`src/rtl/mem_arb_pkg.sv`:
```
// mem_arbiter shared types: FSM states, owner encoding, latency bound.
// Imported by mem_arb_pick and mem_arbiter.
package mem_arb_pkg;

    typedef enum logic [1:0] {
        IDLE   = 2'd0,
        ACCESS = 2'd1,
        WAIT   = 2'd2,
        DONE   = 2'd3
    } arb_state_t;

    typedef enum logic {
        OWN_CPU = 1'b0,
        OWN_EXT = 1'b1
    } owner_t;

    localparam int LAT_MAX = 3;

endpackage

```
`src/rtl/mem_arb_pick.sv`:
```
// Winner selection between the CPU and external ports.
// MEM_ARB_RR_EN: round-robin on collisions; otherwise CPU has priority.
module mem_arb_pick
    import mem_arb_pkg::*;
(
    input  logic   cpu_req,
    input  logic   ext_req,
    input  owner_t last,
    output logic   win,
    output owner_t who
);

`ifdef MEM_ARB_RR_EN
    // On a collision the port that did not own memory last time wins
    always_comb begin
        win = cpu_req | ext_req;
        who = OWN_CPU;
        if (cpu_req && ext_req)
            who = (last == OWN_CPU) ? OWN_EXT : OWN_CPU;
        else if (ext_req)
            who = OWN_EXT;
    end
`else
    logic unused_last;
    assign unused_last = last;

    // Fixed priority: CPU beats the external port
    always_comb begin
        win = cpu_req | ext_req;
        who = (!cpu_req && ext_req) ? OWN_EXT : OWN_CPU;
    end
`endif

endmodule

```
`src/rtl/mem_arbiter.sv`:
```
// Single-port memory arbiter: CPU vs external loader, fixed-latency access.
// Arbitration policy selected by MEM_ARB_RR_EN (see mem_arb_pick).
module mem_arbiter
    import mem_arb_pkg::*;
#(
    parameter int AW  = 5,
    parameter int DW  = 8,
    parameter int LAT = 1
) (
    input  logic          clk,
    input  logic          rst,
    input  logic          cpu_req,
    input  logic          cpu_we,
    input  logic [AW-1:0] cpu_addr,
    input  logic [DW-1:0] cpu_wdata,
    output logic          cpu_gnt,
    output logic          cpu_done,
    input  logic          ext_req,
    input  logic          ext_we,
    input  logic [AW-1:0] ext_addr,
    input  logic [DW-1:0] ext_wdata,
    output logic          ext_gnt,
    output logic          ext_done,
    output logic [DW-1:0] rdata,
    output logic          mem_rd,
    output logic          mem_wr,
    output logic [AW-1:0] mem_addr,
    output logic [DW-1:0] mem_wdata,
    input  logic [DW-1:0] mem_rdata,
    output logic          busy
);

    localparam logic [1:0] WAIT_LOAD = 2'(LAT - 2);

    arb_state_t state;
    owner_t     owner;
    owner_t     last;
    owner_t     who;
    logic       win;
    logic       we_q;
    logic [1:0] cnt;

    logic          sel_we;
    logic [AW-1:0] sel_addr;
    logic [DW-1:0] sel_wdata;

    mem_arb_pick u_pick (
        .cpu_req (cpu_req),
        .ext_req (ext_req),
        .last    (last),
        .win     (win),
        .who     (who)
    );

    // Route the winning port's request fields toward the latch
    always_comb begin
        sel_we    = (who == OWN_EXT) ? ext_we    : cpu_we;
        sel_addr  = (who == OWN_EXT) ? ext_addr  : cpu_addr;
        sel_wdata = (who == OWN_EXT) ? ext_wdata : cpu_wdata;
    end

    // Read data is exposed only during a read's done cycle
    assign rdata = (state == DONE && !we_q) ? mem_rdata : '0;

    // Access sequencer with registered grants, strobes and done pulses
    always_ff @(posedge clk or negedge rst) begin
        if (!rst) begin
            state     <= IDLE;
            owner     <= OWN_CPU;
            last      <= OWN_EXT;
            we_q      <= 1'b0;
            cnt       <= '0;
            cpu_gnt   <= 1'b0;
            ext_gnt   <= 1'b0;
            cpu_done  <= 1'b0;
            ext_done  <= 1'b0;
            mem_rd    <= 1'b0;
            mem_wr    <= 1'b0;
            mem_addr  <= '0;
            mem_wdata <= '0;
            busy      <= 1'b0;
        end else begin
            unique case (state)
                IDLE: begin
                    if (win) begin
                        state     <= ACCESS;
                        owner     <= who;
                        last      <= who;
                        we_q      <= sel_we;
                        mem_addr  <= sel_addr;
                        mem_wdata <= sel_wdata;
                        mem_rd    <= !sel_we;
                        mem_wr    <= sel_we;
                        cpu_gnt   <= (who == OWN_CPU);
                        ext_gnt   <= (who == OWN_EXT);
                        busy      <= 1'b1;
                    end
                end
                ACCESS: begin
                    mem_rd <= 1'b0;
                    mem_wr <= 1'b0;
                    if (we_q || LAT == 1) begin
                        state    <= DONE;
                        cpu_done <= (owner == OWN_CPU);
                        ext_done <= (owner == OWN_EXT);
                    end else begin
                        state <= WAIT;
                        cnt   <= WAIT_LOAD;
                    end
                end
                WAIT: begin
                    if (cnt == 2'd0) begin
                        state    <= DONE;
                        cpu_done <= (owner == OWN_CPU);
                        ext_done <= (owner == OWN_EXT);
                    end else begin
                        cnt <= cnt - 2'd1;
                    end
                end
                DONE: begin
                    state    <= IDLE;
                    cpu_gnt  <= 1'b0;
                    ext_gnt  <= 1'b0;
                    cpu_done <= 1'b0;
                    ext_done <= 1'b0;
                    busy     <= 1'b0;
                end
            endcase
        end
    end

endmodule

```
`config.mk`:
```
export PLATFORM = ihp-sg13g2
export DESIGN_NAME = mem_arbiter
export DESIGN_NICKNAME = d
export VERILOG_FILES = /design/src/rtl/mem_arb_pkg.sv /design/src/rtl/mem_arb_pick.sv /design/src/rtl/mem_arbiter.sv
export SDC_FILE = /design/constraint.sdc
export NUM_CORES = 1
export LEC_CHECK = 0
export BUFFER_PORTS_ARGS = -buffer_cell sg13g2_buf_4
export CAP_MARGIN = 10
export CORE_MARGIN = 24
export CORE_UTILIZATION = 48
export CTS_CLUSTER_SIZE = 6
export DETAILED_ROUTE_END_ITERATION = 8
export GPL_ROUTABILITY_DRIVEN = 0
export PLACE_DENSITY_LB_ADDON = 0.05
export SLEW_MARGIN = 20
export SYNTH_ARGS = -nofsm -noshare
export SYNTH_HDL_FRONTEND = slang
export SYNTH_HIERARCHICAL = 1
export SYNTH_SLANG_ARGS = --single-unit
```
`constraint.sdc`:
```
create_clock -name clk -period 1.3 [get_ports clk]
set_clock_uncertainty 0.2 [all_clocks]
set_input_delay 0 -clock clk [delete_from_list [all_inputs] [get_ports clk]]
set_output_delay 0 -clock clk [all_outputs]
set_load 0.01 [all_outputs]
```
`ihp-sg13g2_excerpts/config.mk`:
```
# Some lines of ihp-sg13g2/config.mk
# The design's config.mk overrides what is set with ?=.
export DONT_USE_CELLS += \
sg13g2_lgcp_1 \
sg13g2_sighold \
sg13g2_slgcp_1 \
sg13g2_dfrbp_2
export MIN_ROUTING_LAYER    ?= Metal2
export MAX_ROUTING_LAYER    ?= Metal5
```
`ihp-sg13g2_excerpts/tech.lef`:
```
# Some lines of ihp-sg13g2/lef/sg13g2_tech.lef
LAYER Metal2
  TYPE ROUTING ;
  DIRECTION VERTICAL ;
  PITCH 0.48 ;
  WIDTH 0.20 ;
END Metal2
LAYER Metal3
  TYPE ROUTING ;
  DIRECTION HORIZONTAL ;
  PITCH 0.42 ;
  WIDTH 0.20 ;
END Metal3
LAYER Metal4
  TYPE ROUTING ;
  DIRECTION VERTICAL ;
  PITCH 0.48 ;
  WIDTH 0.20 ;
END Metal4
LAYER Metal5
  TYPE ROUTING ;
  DIRECTION HORIZONTAL ;
  PITCH 0.42 ;
  WIDTH 0.20 ;
END Metal5
# Some lines of ihp-sg13g2/lef/sg13g2_stdcell.lef
SITE CoreSite
  CLASS CORE ;
  SIZE 0.48 BY 3.78 ;
END CoreSite
```
`ihp-sg13g2_excerpts/setRC.tcl`:
```
# Some lines of ihp-sg13g2/setRC.tcl
# Resistance in kohm and capacitance in pF, per um of wire. Final timing uses extracted values instead.
set_layer_rc -layer Metal2 -resistance 2.53519E-03 -capacitance 1.69121E-04
set_layer_rc -layer Metal3 -resistance 1.54329E-03 -capacitance 1.82832E-04
set_layer_rc -layer Metal4 -resistance 6.31424E-04 -capacitance 1.66454E-04
set_layer_rc -layer Metal5 -resistance 6.84051E-04 -capacitance 8.57431E-05
set_wire_rc -signal -resistance 2.07259E-03 -capacitance 1.73072E-04
set_wire_rc -clock -resistance 2.48603E-03 -capacitance 1.44812E-04
```
`ihp-sg13g2_excerpts/cells.lib`:
```
/* Excerpt of the cell library that the flow read, with its values unchanged. Cells: for some kinds
   of gate, the type with the most total area after synthesis of the first run. It also covers part
   of the worst setup path after layout of the first run. Delay tables are given for some arcs of
   that path, cut to the rows and columns near its slews and loads. Of an arc's conditions, only
   those that set its delay on the path are kept. The other tables are samples, cut to their first
   index points. Other cells, attributes and tables are omitted. */
/* ihp-sg13g2/lib/sg13g2_stdcell_typ_1p20V_25C.lib */
library (sg13g2_stdcell_typ_1p20V_25C) {
  delay_model : table_lookup;
  capacitive_load_unit (1,pf);
  leakage_power_unit : "1pW";
  time_unit : "1ns";
  voltage_unit : "1V";
  input_threshold_pct_fall : 50;
  input_threshold_pct_rise : 50;
  nom_temperature : 25;
  nom_voltage : 1.2;
  output_threshold_pct_fall : 50;
  output_threshold_pct_rise : 50;
  slew_lower_threshold_pct_fall : 20;
  slew_lower_threshold_pct_rise : 20;
  slew_upper_threshold_pct_fall : 80;
  slew_upper_threshold_pct_rise : 80;
  operating_conditions (sg13g2_stdcell_typ_1p20V_25C) {
    process : 1;
    temperature : 25;
    voltage : 1.2;
  }
  power_lut_template (POWER_7x7ds1) {
    variable_1 : input_transition_time;
    variable_2 : total_output_net_capacitance;
  }
  lu_table_template (TIMING_DELAY_7x7ds1) {
    variable_1 : input_net_transition;
    variable_2 : total_output_net_capacitance;
  }
  power_lut_template (passive_POWER_7x1ds1) {
    variable_1 : input_transition_time;
  }
  cell (sg13g2_and2_1) {
    area : 9.072;
    cell_leakage_power : 137.61;
    pin (X) {
      direction : "output";
      function : "(A*B)";
    }
    pin (A) {
      direction : "input";
      capacitance : 0.00254256;
      rise_capacitance : 0.00254437;
      fall_capacitance : 0.00254074;
    }
    pin (B) {
      direction : "input";
      capacitance : 0.00253612;
      rise_capacitance : 0.0025895;
      fall_capacitance : 0.00248274;
    }
  }
  cell (sg13g2_buf_4) {
    area : 14.5152;
    pin (X) {
      direction : "output";
      function : "A";
      timing () {
        related_pin : "A";
        timing_sense : positive_unate;
        timing_type : combinational;
        cell_rise (TIMING_DELAY_7x7ds1) {
          index_1 ("0.0186, 0.0966");
          index_2 ("0.001, 0.0936");
          values ( \
            "0.0708627, 0.146472", \
            "0.112562, 0.189354" \
          );
        }
      }
    }
    pin (A) {
      direction : "input";
      capacitance : 0.00370215;
      rise_capacitance : 0.0038592;
      fall_capacitance : 0.00354511;
    }
  }
  cell (sg13g2_dfrbpq_1) {
    area : 48.9888;
    cell_leakage_power : 510.516;
    pin (Q) {
      direction : "output";
      function : "IQ";
    }
    pin (CLK) {
      direction : "input";
      capacitance : 0.00276968;
      rise_capacitance : 0.00296935;
      fall_capacitance : 0.00253673;
      internal_power () {
        rise_power (passive_POWER_7x1ds1) {
          index_1 ("0.0186, 0.0966, 0.174");
          values ( \
            "0.0110468, 0.0106605, 0.0106869" \
          );
        }
      }
    }
    pin (D) {
      direction : "input";
      capacitance : 0.00141962;
      rise_capacitance : 0.00140953;
      fall_capacitance : 0.00142972;
    }
    pin (RESET_B) {
      direction : "input";
      capacitance : 0.00508666;
      rise_capacitance : 0.00509659;
      fall_capacitance : 0.00507838;
    }
    ff (IQ,IQN) {
      clear : "RESET_B'";
      clocked_on : "CLK";
      next_state : "D";
    }
  }
  cell (sg13g2_mux2_1) {
    area : 18.144;
    cell_leakage_power : 246.339;
    pin (X) {
      direction : "output";
      function : "(!S*A0)+(S*A1)";
      timing () {
        related_pin : "A1";
        timing_sense : positive_unate;
        timing_type : combinational;
        cell_rise (TIMING_DELAY_7x7ds1) {
          index_1 ("0.0186, 0.0966, 0.174");
          index_2 ("0.001, 0.0234, 0.039");
          values ( \
            "0.0739772, 0.147182, 0.190821", \
            "0.10688, 0.181721, 0.225516", \
            "0.128941, 0.206308, 0.25024" \
          );
        }
      }
      internal_power () {
        related_pin : "S";
        rise_power (POWER_7x7ds1) {
          index_1 ("0.0186, 0.0966");
          index_2 ("0.001, 0.0234");
          values ( \
            "0.00907677, 0.00945737", \
            "0.00898543, 0.00934673" \
          );
        }
      }
    }
    pin (A0) {
      direction : "input";
      capacitance : 0.00278055;
      rise_capacitance : 0.00282301;
      fall_capacitance : 0.00273808;
    }
    pin (A1) {
      direction : "input";
      capacitance : 0.00288461;
      rise_capacitance : 0.0029269;
      fall_capacitance : 0.00284232;
    }
    pin (S) {
      direction : "input";
      capacitance : 0.00505031;
      rise_capacitance : 0.00509659;
      fall_capacitance : 0.00500403;
    }
  }
  cell (sg13g2_nand3_1) {
    area : 9.072;
    pin (Y) {
      direction : "output";
      function : "!(A*B*C)";
      timing () {
        related_pin : "C";
        timing_sense : negative_unate;
        timing_type : combinational;
        cell_fall (TIMING_DELAY_7x7ds1) {
          index_1 ("0.0186, 0.0966");
          index_2 ("0.001, 0.0234");
          values ( \
            "0.0571511, 0.192513", \
            "0.0828929, 0.223763" \
          );
        }
      }
    }
    pin (A) {
      direction : "input";
      capacitance : 0.00287977;
      rise_capacitance : 0.00291574;
      fall_capacitance : 0.0028438;
    }
    pin (B) {
      direction : "input";
      capacitance : 0.00300949;
      rise_capacitance : 0.00311491;
      fall_capacitance : 0.00290407;
    }
    pin (C) {
      direction : "input";
      capacitance : 0.00297917;
      rise_capacitance : 0.00310025;
      fall_capacitance : 0.00285809;
    }
  }
  cell (sg13g2_o21ai_1) {
    area : 9.072;
    cell_leakage_power : 126.64;
    pin (Y) {
      direction : "output";
      function : "!((A1+A2)*B1)";
      timing () {
        related_pin : "B1";
        timing_sense : negative_unate;
        timing_type : combinational;
        when : "(!A1 * A2)";
        cell_rise (TIMING_DELAY_7x7ds1) {
          index_1 ("0.0966, 0.174");
          index_2 ("0.001, 0.0234");
          values ( \
            "0.049992, 0.147256", \
            "0.0625123, 0.18345" \
          );
        }
      }
    }
    pin (A1) {
      direction : "input";
      capacitance : 0.00337155;
      rise_capacitance : 0.00346418;
      fall_capacitance : 0.00327892;
    }
    pin (A2) {
      direction : "input";
      capacitance : 0.0033406;
      rise_capacitance : 0.00352754;
      fall_capacitance : 0.00315366;
    }
    pin (B1) {
      direction : "input";
      capacitance : 0.00320963;
      rise_capacitance : 0.00329962;
      fall_capacitance : 0.00311964;
    }
  }
}
```
The excerpt's cells in the synthesized netlist of the first run
{"cell_type": "dfrbpq_1", "count": 27, "area_um2": 1322.7}
{"cell_type": "mux2_1", "count": 29, "area_um2": 526.2}
{"cell_type": "o21ai_1", "count": 11, "area_um2": 99.8}
{"cell_type": "and2_1", "count": 9, "area_um2": 81.6}
{"cell_type": "nand3_1", "count": 4, "area_um2": 36.3}
{"cell_type": "buf_4", "count": 1, "area_um2": 14.5}
{"cell_type": "other types (18)", "count": 39, "area_um2": 395.5}
{"cell_type": "total", "count": 120, "area_um2": 2476.6}

Worst setup path after layout of the first run, arc by arc
Extracted parasitics: loads include the wires, and delays are computed at the effective capacitance, not at the whole load.
{"block": "layout_launch", "path_type": "in2reg", "port_arrival_ns": 0.0000}
{"cell_type": "dlygate4sd3_1", "arc": "A->X", "edges": "rise->rise", "input_wire_delay_ns": 0.0000, "input_slew_ns": 0.0001, "fanout": 1, "output_load_pF": 0.0080, "cell_delay_ns": 0.3595, "t_out_ns": 0.3595}
{"cell_type": "buf_4", "arc": "A->X", "edges": "rise->rise", "input_wire_delay_ns": 0.0001, "input_slew_ns": 0.0520, "fanout": 1, "output_load_pF": 0.0037, "cell_delay_ns": 0.0909, "t_out_ns": 0.4506}
{"cell_type": "mux2_1", "arc": "A1->X", "edges": "rise->rise", "input_wire_delay_ns": 0.0000, "input_slew_ns": 0.0232, "fanout": 1, "output_load_pF": 0.0035, "cell_delay_ns": 0.0842, "t_out_ns": 0.5348}
{"cell_type": "dlygate4sd3_1", "arc": "A->X", "edges": "rise->rise", "input_wire_delay_ns": 0.0000, "input_slew_ns": 0.0333, "fanout": 2, "output_load_pF": 0.0103, "cell_delay_ns": 0.3849, "t_out_ns": 0.9197}
{"cell_type": "nand3_1", "arc": "C->Y", "edges": "rise->fall", "input_wire_delay_ns": 0.0001, "input_slew_ns": 0.0607, "fanout": 2, "output_load_pF": 0.0119, "cell_delay_ns": 0.1382, "t_out_ns": 1.0579}
{"cell_type": "o21ai_1", "arc": "B1->Y", "edges": "fall->rise", "input_wire_delay_ns": 0.0001, "input_slew_ns": 0.1225, "fanout": 1, "output_load_pF": 0.0030, "cell_delay_ns": 0.0634, "t_out_ns": 1.1214}
{"block": "layout_capture", "arrival_time_ns": 1.1214, "t_required_ns": 1.1743, "path_slack_ns": 0.0529}

==> impl_results.md, run 1 <==
- Clock buffer depth: 2
- Yosys warnings: 4
- Total via count after detailed routing: 1288
- Post-synthesis instance area: about 0.0024 sq mm
- Final layout net count: between 200 and 300
- Largest stage delay, worst path: 380 ps
- R2r setup slk: 180 ps
- Final HPWL from detailed placement: 4812 microns
- DR iter-0 viols: 46
- RSZ-0062 raised after global routing: false
- CTS Sinks: 26
- Aggregate negative setup slack: 0 ps
- Worst path cell trace: dlygate4sd3_1 -> buf_4 -> mux2_1 -> dlygate4sd3_1 -> nand3_1 -> o21ai_1
- Hold Crit Class: primary input to output pin
- Post-route ant nets: 0
- Max-Cap Viols: 0
- Routed length on Metal2: 3812 microns
- Filler Cells Inserted: 153
- Clock latency at the later pin of the worst-skew pair: 200 ps
- Pins over their fanout limit: 0
- Clock buffers created by TritonCTS: 5
- Relative slew margins: 0.9030
- Mean post-synth cell area: 20.55 sq um
- Clock slew at reported path FFs: 50 ps
- Die area: between 0.01 and 0.015 sq mm
- Startpoint types: primary input
- Highest routed metal layer: Metal5
- Final Setup Violations: 0
- Slowest cell on the critical path: dlygate4sd3_1
- Metal3 wirelength from detailed routing: 2987 microns
- Library cell used as clock root buffer: buf_4
- Fraction of layout cells with a size suffix above 1: 0.3517
- Cell with the most instances on the worst path: dlygate4sd3_1
- Status: finished with violations
- Worst path arrival time: 1120 ps
- Length of routed Metal4 wiring: between 150 and 200 microns
- Total length of routed wires: 6991 microns
- Fin. Hold Viols: 1
- Power Density: roughly 830 mW/mm^2
- Total Power Consumption: between 3 and 4 mW
- Area Overhead vs Synth: 70.11%
- Number of rows in the core area: 18
- Worst hold slack: -2.584 ps
- Global-route wire length before repair: a little over 10000 microns
- Floorplan die height: 118.8 microns
- Ant diodes: 0
- DP Area: 0.003357 sq mm
- Core outline area: 0.004801 sq mm
- Finished Cell Area: 0.004090 sq mm
- Post-Syn Nets: 157
- Worst path required time: 1170 ps
- Measured slew at the worst slew-check pin: between 200 and 250 ps
- Number of global-route vias before repair: ~1400
- Crit end category: register
- Average wire per standard cell: around 30 microns
- Number of antenna violations at the first check in global routing: 0
- Via-per-instance ratio: about 5.5
- Final Max Tran Viols: 0
- H-tree level count: 2
- Static leakage power: about 94 nW
- Number of remaining DRC errors: 0
- Minimum period implied by the final worst setup slack: 1247 ps
- Number of buffers inserted by port buffering: 67
- Worst-path maximum fanout: 2
- Initial Util: 0.5008
- Largest net degree at the start of global routing: 9
- Post-Syn Instances: 117
- Path type of the worst setup path: primary input to register
- Number of detailed-routing iterations run before antenna repair: 4
- I/O pin count: 68
- Horiz. Die Dim: 118.8 microns
- Tap cell count: 0
- Total congestion overflow: 0
- Maximum operating frequency: 801.8 MHz
- Worst-case vdd ir drop: 9.196 mV
- TritonCTS clock tree: built
- Combined global-route utilization of all metal layers: 0.06956
- Violated checks: negative hold slack
- Final clock period utilization by the worst path: 0.9593
power by group:
group / switching [mW] / internal [mW]
Combinational: 0.511 / 0.825
Clock: 0.178 / 0.147
Sequential: 0.151 / 1.58
Total: 0.840 / 2.55
final cells by class:
type	count	area (sq um)	area share
repair buffers	118	1711	0.4184
clock inverters	2	10.89	0.002662
inverters	6	36.29	0.008873
clock buffers	5	72.58	0.01775
flip-flops and latches	26	1274	0.3114
multi-input cells	79	985.2	0.2409
worst max-delay path, delay by kind of cell:
kind            cells  cell delay, ps
simple gates        1             140
buf+inv             3             830
compound gates      1              60
mux                 1              80
what timing repair did:
action / 4_1_cts / 5_1_grt
pin swaps: 1 / 0
hold buffers: 37 / 0
setup endpoints to repair: 8 / 20
setup buffers: 1 / 1
hold endpoints to repair: 25 / 0
resized for setup: 0 / 6
sequential cells by signal, indices dropped and copies added (netlist names):
name / count
mem_wdata: 8
mem_addr: 5
mem_wr: 1
busy: 1
cpu_gnt: 1
we_q: 1
ext_done: 1
cpu_done: 1
state: 2
ext_gnt: 1
owner: 1
cnt: 2
mem_rd: 1
layout by cell type (no fill, tap or decap), types with 2 or more instances in the layout:
| cell type | instances |
|---|---|
| buf_2 | 5 |
| o21ai_1 | 11 |
| dfrbpq_1 | 26 |
| mux2_1 | 28 |
| nor2b_1 | 4 |
| nand2b_1 | 5 |
| nand3_1 | 4 |
| dlygate4sd3_1 | 37 |
| and2_1 | 9 |
| a22oi_1 | 2 |
| buf_1 | 7 |
| or2_1 | 3 |
| buf_4 | 73 |
| nand2_1 | 4 |
| nor2_1 | 2 |
| inv_2 | 2 |
| inv_1 | 6 |
final timing paths:
check,cells past startpoint,from,endpoint
hold reg to reg,2,cnt[1],cnt[1]
min in group asynchronous,2,rst,mem_wdata[5]
hold / removal,3,mem_rdata[5],rdata[5]
max in group asynchronous,3,rst,mem_addr[4]
setup / recovery,6,ext_we,we_q
setup reg to reg,4,state[0],cpu_done
per-layer routing:
layer,vias to the layer above,GRT usage
Metal1,663,-
Metal2,591,0.1810
Metal3,32,0.1054
Metal4,2,0.001005
Metal5,-,0
through the flow:
| stage | util | setup slack (ps) | std cells |
|---|---|---|---|
| 3_5_place_dp | 0.6992 | 168.2 | 190 |
| 4_1_cts | 0.8473 | 4.389 | 235 |
| 2_1_floorplan | - | 306.2 | 117 |
| 6_report | 0.8519 | 52.86 | 236 |
| 5_1_grt | 0.8519 | 2.154 | 236 |
| 3_3_place_gp | 0.6992 | 196.9 | 190 |
Power figures use the tool's default switching activity.
==> inputs of run 2 (changes only) <==
--- a/config.mk
+++ b/config.mk
@@ -8,11 +8,12 @@
 export BUFFER_PORTS_ARGS = -buffer_cell sg13g2_buf_4
 export CAP_MARGIN = 10
 export CORE_MARGIN = 24
-export CORE_UTILIZATION = 48
+export CORE_UTILIZATION = 40
 export CTS_CLUSTER_SIZE = 6
 export DETAILED_ROUTE_END_ITERATION = 8
 export GPL_ROUTABILITY_DRIVEN = 0
 export PLACE_DENSITY_LB_ADDON = 0.05
+export REMOVE_ABC_BUFFERS = 1
 export SLEW_MARGIN = 20
 export SYNTH_ARGS = -nofsm -noshare
 export SYNTH_HDL_FRONTEND = slang
==> impl_results.md, run 2 (synthesized netlist as in run 1, its figures left out) <==
- Pins over their fanout limit: 0
- Number of antenna violations at the first check in global routing: 0
- Library cell used as clock root buffer: buf_4
- TritonCTS clock tree: built
- Average wire per standard cell: between 20 and 30 microns
- Commonest non-fill, non-tap cell in the layout: buf_4
- Clock latency at the later pin of the worst-skew pair: 190 ps
- Total via count after detailed routing: 1184
- Worst path required time: between 1000 and 1500 ps
- CTS Sinks: 26
- Filler Cells Inserted: 248
- Worst hold slack: -1.815 ps
- Largest registers ranked by flip-flop count: mem_wdata x8, mem_addr x5
- Tap cell count: 0
- Share of power burned in combinational logic: 0.394
- Post-route ant nets: 0
- Number of remaining DRC errors: 0
- Most flop-heavy register: mem_wdata
- Total congestion overflow: 0
- Clock slew at reported path FFs: approximately 50 ps
- Global-route wire length before repair: between 9000 and 10000 microns
- Switching power: 806.7 uW
- Crit end category: register
- DR iter-0 viols: 75
- I/O pin count: 68
- Static leakage power: 134.9 nW
- Startpoint types: primary input
- Largest net degree at the start of global routing: 9
- Power Density: 824.3 mW/mm^2
- Startpoint of the worst setup timing path: ext_we
- Max-Cap Viols: 0
- Final std cells w/o fill: 235
- Clock buffers created by TritonCTS: 5
- Worst reg2reg endpoint: mem_addr[4]
- Worst-case vdd ir drop: 9.052 mV
- Via-per-instance ratio: between 5 and 6
- Combined global-route utilization of all metal layers: 0.05580
- Switching part of the total power: 0.2411
- Part of the power in registers: 0.512
- Fraction of layout cells with a size suffix above 1: 0.3404
- Status: finished with violations
- Max reg flops: 8
- Final clock period utilization by the worst path: 0.9615
- Core outline area: 0.005550 sq mm
- Depth of the worst hold-timing path: 3
- Final HPWL from detailed placement: 4910 microns
- Minimum period implied by the final worst setup slack: 1250 ps
- Worst path arrival time: around 1100 ps
- Hold Crit Class: primary input to output pin
- Maximum operating frequency: around 800 MHz
- Final layout net count: 275
- Clock buffer depth: 2
- Floorplan die height: between 100 and 150 microns
- Total length of routed wires: 6315 microns
- Violated checks: negative hold slack
- Measured slew at the worst slew-check pin: about 230 ps
- Startpoint of the lowest-slack register-to-register path: state[0]
- Number of global-route vias before repair: 1332
- End point of the critical path: we_q
- Final Max Tran Viols: 0
- Area Overhead vs Synth: 68.83%
- R2r setup slk: approximately 170 ps
- Aggregate negative setup slack: 0 ps
- Number of buffers inserted by port buffering: 67
- Path type of the worst setup path: primary input to register
- Number of detailed-routing iterations run before antenna repair: 4
- RSZ-0062 raised after global routing: false
- H-tree level count: 2
- Final Setup Violations: 0
- Initial Util: 0.4331
- Clock share of power: 0.094
- Register cell area after layout: about 0.0013 sq mm
- Footprint of the multi-input gates: around 1000 sq um
- Worst-path maximum fanout: 2
- Ant diodes: 0
- Worst Reg2Reg Path Length in Cells: 4
- Highest-count cells in the layout ignoring fill and taps: buf_4 (73), dlygate4sd3_1 (35), mux2_1 (28)
- Die area: 0.01576 sq mm
- Relative slew margins: 0.9100
- Fin. Hold Viols: 2
- Placed Cells: 192
- Horiz. Die Dim: between 100 and 150 microns
- Internal portion of total power: 2.539 mW
- Number of rows in the core area: 19
-- run 2: per-stage QoR --
| stage | util | total power [mW] | area, sq um | worst slack [ps] | hold WS, ps |
|---|---|---|---|---|---|
| global placement | 0.6080 | 2.922 | 3375 | 142.4 | -5.759 |
| CTS | 0.7303 | 3.382 | 4053 | 2.543 | 1.058 |
| floorplan | - | 2.266 | 2293 | 53.41 | -129.3 |
| detailed placement | 0.6080 | 2.958 | 3375 | 124.8 | -5.111 |
| global route | 0.7313 | 3.526 | 4059 | 11.17 | 5.899 |
| finish | 0.7313 | 3.346 | 4059 | 50.09 | -1.815 |
-- run 2: final cells by class --
| type | count | area share |
|---|---|---|
| multi-input cells | 79 | 0.2427 |
| repair buffers | 117 | 0.4139 |
| clock inverters | 2 | 0.002682 |
| clock buffers | 5 | 0.01788 |
| flip-flops and latches | 26 | 0.3138 |
| inverters | 6 | 0.008941 |
-- run 2: power by group through the flow --
stage	clock [mW]	combinational, mW	sequential, mW
after CTS	0.323	1.34	1.72
after global placement	0	1.20	1.72
after detailed placement	0	1.23	1.73
final	0.314	1.32	1.71
after floorplan	0	0.485	1.78
after global routing	0.350	1.43	1.74
-- run 2: worst min path at each step --
stage                 start       end  slack [ps]
2_1_floorplan  mem_rdata[0]  rdata[0]        -130
3_3_place_gp   mem_rdata[1]  rdata[1]          -6
3_5_place_dp   mem_rdata[6]  rdata[6]          -5
4_1_cts        mem_rdata[7]  rdata[7]           1
5_1_grt        mem_rdata[5]  rdata[5]           6
6_report       mem_rdata[7]  rdata[7]          -2
-- run 2: timing repair --
item                                   CTS  global route
hold buffers                            35             0
resized for setup                        0             3
pin swaps                                1             0
setup buffers                            1             0
endpoints found under the hold margin   32             0
setup endpoints to repair                8            22
-- run 2: worst max-delay path, stage by stage --
cell           delay [ps]
dlygate4sd3_1         350
buf_4                  90
mux2_1                 90
dlygate4sd3_1         390
nand3_1               120
o21ai_1                70
-- run 2: per-layer routing --
| metal | share of wire | wire length, microns | vias to the layer above | global-route usage |
|---|---|---|---|---|
| Metal5 | 0 | 0 | - | 0 |
| Metal2 | 0.54 | 3410 | 520 | 0.1368 |
| Metal1 | - | - | 660 | - |
| Metal3 | 0.45 | 2868 | 4 | 0.09140 |
| Metal4 | 0.0057 | 36 | 0 | 0 |
==> inputs of run 3 (changes only) <==
--- a/config.mk
+++ b/config.mk
@@ -17,5 +17,4 @@
 export SLEW_MARGIN = 20
 export SYNTH_ARGS = -nofsm -noshare
 export SYNTH_HDL_FRONTEND = slang
-export SYNTH_HIERARCHICAL = 1
 export SYNTH_SLANG_ARGS = --single-unit
==> impl_results.md, run 3 <==
- Area fraction in and, or, nand and nor cells after synthesis: 0.2201
- RSZ-0062 raised after global routing: false
- Setup WS post-layout: between 100 and 150 ps
- Cell accounting for the most synthesized area: dfrbpq_1
- Measured slew at the worst slew-check pin: 242.2 ps
- Finished Cell Area: about 0.0046 sq mm
- Core outline area: 0.006592 sq mm
- Clock slew at reported path FFs: 50 ps
- Maximum operating frequency: 845.2 MHz
- Number of remaining DRC errors: 0
- Depth of the worst hold-timing path: 3
- Total Power Consumption: between 3 and 4 mW
- TritonCTS clock tree: built
- Combined global-route utilization of all metal layers: 0.06451
- Relative slew margins: 0.9034
- Max-Cap Viols: 0
- Tap cell count: 0
- Worst path cell trace: buf_4 -> inv_1 -> nor3_2 -> buf_8 -> and2_1 -> buf_4
- Cell types occupying the most area after synthesis: dfrbpq_1 (46%), nor2_1 (7.8%), a21o_1 (7.3%), a221oi_1 (6.8%), nor3_1 (4.2%)
- I/O pin count: 68
- Area Overhead vs Synth: 63.81%
- Clock buffers created by TritonCTS: 5
- Worst path arrival time: 980 ps
- Floorplan die height: approximately 130 microns
- Slowest cell on the critical path: dfrbpq_2
- Total congestion overflow: 0
- Power Density: between 800 and 900 mW/mm^2
- Average wire per standard cell: 25.24 microns
- Largest registers ranked by flip-flop count: mem_wdata x8, mem_addr x5
- DP Area: between 0.003 and 0.004 sq mm
- H-tree level count: 2
- Startpoint of the lowest-slack register-to-register path: state[0]
- Most frequently used cell type in the post-synthesis netlist: nor2_1
- Clock latency at the later pin of the worst-skew pair: 200 ps
- Clock share of power: 0.089
- DR iter-0 viols: 108
- Placed Cells: 261
- Worst-case vdd ir drop: between 10 and 15 mV
- Via-per-instance ratio: 5.424
- Most frequent cells after synthesis: nor2_1 (30), dfrbpq_1 (26), inv_1 (20)
- Number of antenna violations at the first check in global routing: 0
- Crit end category: output pin
- Final Setup Violations: 0
- Area share of xor/xnor cells in the synthesized design: 0.005226
- Final std cells w/o fill: approximately 310
- Commonest non-fill, non-tap cell in the layout: buf_4
- Aggregate negative setup slack: 0 ps
- Switching power: 1.056 mW
- Number of rows in the core area: 21
- Post-route ant nets: 0
- Worst reg2reg endpoint: mem_wdata[6]
- Portion of synthesized cell area occupied by the leading cell type: 0.4585
- CTS Sinks: 26
- Ant diodes: 0
- Cell with the most instances on the worst path: buf_4
- Most flop-heavy register: mem_wdata
- Post-synthesis instance area: roughly 0.0028 sq mm
- Largest stage delay, worst path: 220 ps
- Internal portion of total power: 2.617 mW
- Post-Place Worst Slack: 119.4 ps
- Status: finished with violations
- Mean post-synth cell area: around 15 sq um
- R2r setup slk: 140 ps
- Startpoint of the most critical hold path: mem_rdata[6]
- Total via count after detailed routing: ~1700
- Final HPWL from detailed placement: 6091 microns
- Worst-path maximum fanout: 8
- Startpoint types: register
- Fin. Hold Viols: 1
- Worst Hold Endpoint: rdata[6]
- Die area: 0.01725 sq mm
- Register bit total from synthesis: 26
- Number of global-route vias before repair: between 1500 and 2000
- Number of buffers inserted by port buffering: 67
- Post-Syn Instances: between 150 and 200
- Post-synthesis mux area share: 0.03266
- Number of detailed-routing iterations run before antenna repair: 4
- Part of the power in registers: 0.481
- Path type of the worst setup path: register to output pin
- Combinational family with the most area after synthesis: simple AND/OR/NAND/NOR gates
- Worst hold slack: -2.612 ps
- Total length of routed wires: slightly below 8000 microns
- Pins over their fanout limit: 0
- Most used DFF post-synth: dfrbpq_1
- Worst path required time: 1100 ps
- Post-route core utilization: 0.6903
- Post-synthesis compound-gate area fraction: 0.1953
- Static leakage power: 171.7 nW
- Yosys warnings: 1
- Horiz. Die Dim: 131.3 microns
- Largest net degree at the start of global routing: 9
- Highest-count cells in the layout ignoring fill and taps: buf_4 (74), dlygate4sd3_1 (38), nor2_1 (30)
- Minimum period implied by the final worst setup slack: 1183 ps
- Final Max Tran Viols: 0
- Final layout net count: 349
- Share of synthesized area occupied by flip-flops and latches: 0.4585
- Distinct cell type count of the synthesized netlist: 21
- Clock buffer depth: 2
- Initial Util: 0.4214
- Max reg flops: 8
- Share of power burned in combinational logic: 0.430
- Violated checks: negative hold slack
- Worst Reg2Reg Path Length in Cells: 5
- Fraction of layout cells with a size suffix above 1: 0.2589
- Switching part of the total power: 0.2875
- Global-route wire length before repair: between 10000 and 15000 microns
- Hold Crit Class: primary input to output pin
- Library cell used as clock root buffer: buf_4
- Final clock period utilization by the worst path: 0.9101
[run 3: cell types whose count changed in the layout (fill, tap and decap cells not counted), sizes merged, moves of 2 or more]
cell / delta
o21ai: -3
buf: +12
a21o: +15
dlygate4sd3: +3
a21oi: +4
or2: -3
nand3: -3
mux2: -23
a221oi: +13
nand2b: +2
nor2: +29
nor3: +13
and2: +3
inv: +14
[run 3: cells by family (layout without fill, tap and decap cells)]
logic type / count (synthesis) / in the layout
AOI/OAI and AO/OA: 45 / 45
xor gates and xnor gates: 1 / 1
buffers and inverters: 33 / 159
DFF: 26 / 26
muxes: 5 / 5
and+or+nand+nor: 73 / 73
[run 3: power groups by stage]
| stage | clock network (mW) | logic (mW) | registers, mW |
|---|---|---|---|
| after floorplan | 0 | 0.567 | 1.86 |
| after global placement | 0 | 1.40 | 1.78 |
| after detailed placement | 0 | 1.44 | 1.79 |
| after CTS | 0.339 | 1.56 | 1.78 |
| after global routing | 0.374 | 1.75 | 1.80 |
| final | 0.328 | 1.58 | 1.76 |
[run 3: final cells by class]
cell class                 count  area [sq um]
inverter                      20         108.9
fill                         310          2041
sequential                    26          1277
clock inverter                 2         10.89
multi-input combinational    124          1259
timing repair buffer         132          1822
clock buffer                   5         72.58
[run 3: how the worst max path moves through the flow]
stage,start,endpoint,slack (ps),cells after the start
final,state[1],rdata[2],120,6
after global routing,state[1],rdata[2],40,6
after CTS,state[1],rdata[6],5,6
after detailed placement,state[0],mem_wdata[3],120,4
after global placement,state[0],mem_addr[2],190,4
after floorplan,state[1],mem_addr[0],-70,3
[run 3: per-layer routing]
metal	wire (microns)	vias up	track usage
Metal1	-	898	-
Metal2	4330	753	0.1691
Metal3	3333	25	0.09725
Metal4	135	0	0
Metal5	0	-	0
[run 3: repair_timing]
item	CTS	global route
endpoints found under the setup margin	8	8
resized for setup	1	4
gates cloned	0	0
hold buffers	38	0
hold endpoints to repair	33	0
pin swaps	1	0
setup buffers	1	2
[run 3: worst max-delay path: cells and delay by family, from the launching register on]
family | cells | cell delay, ps
and+or+nand+nor | 2 | 200
buffers and inverters | 4 | 350
DFF | 1 | 220
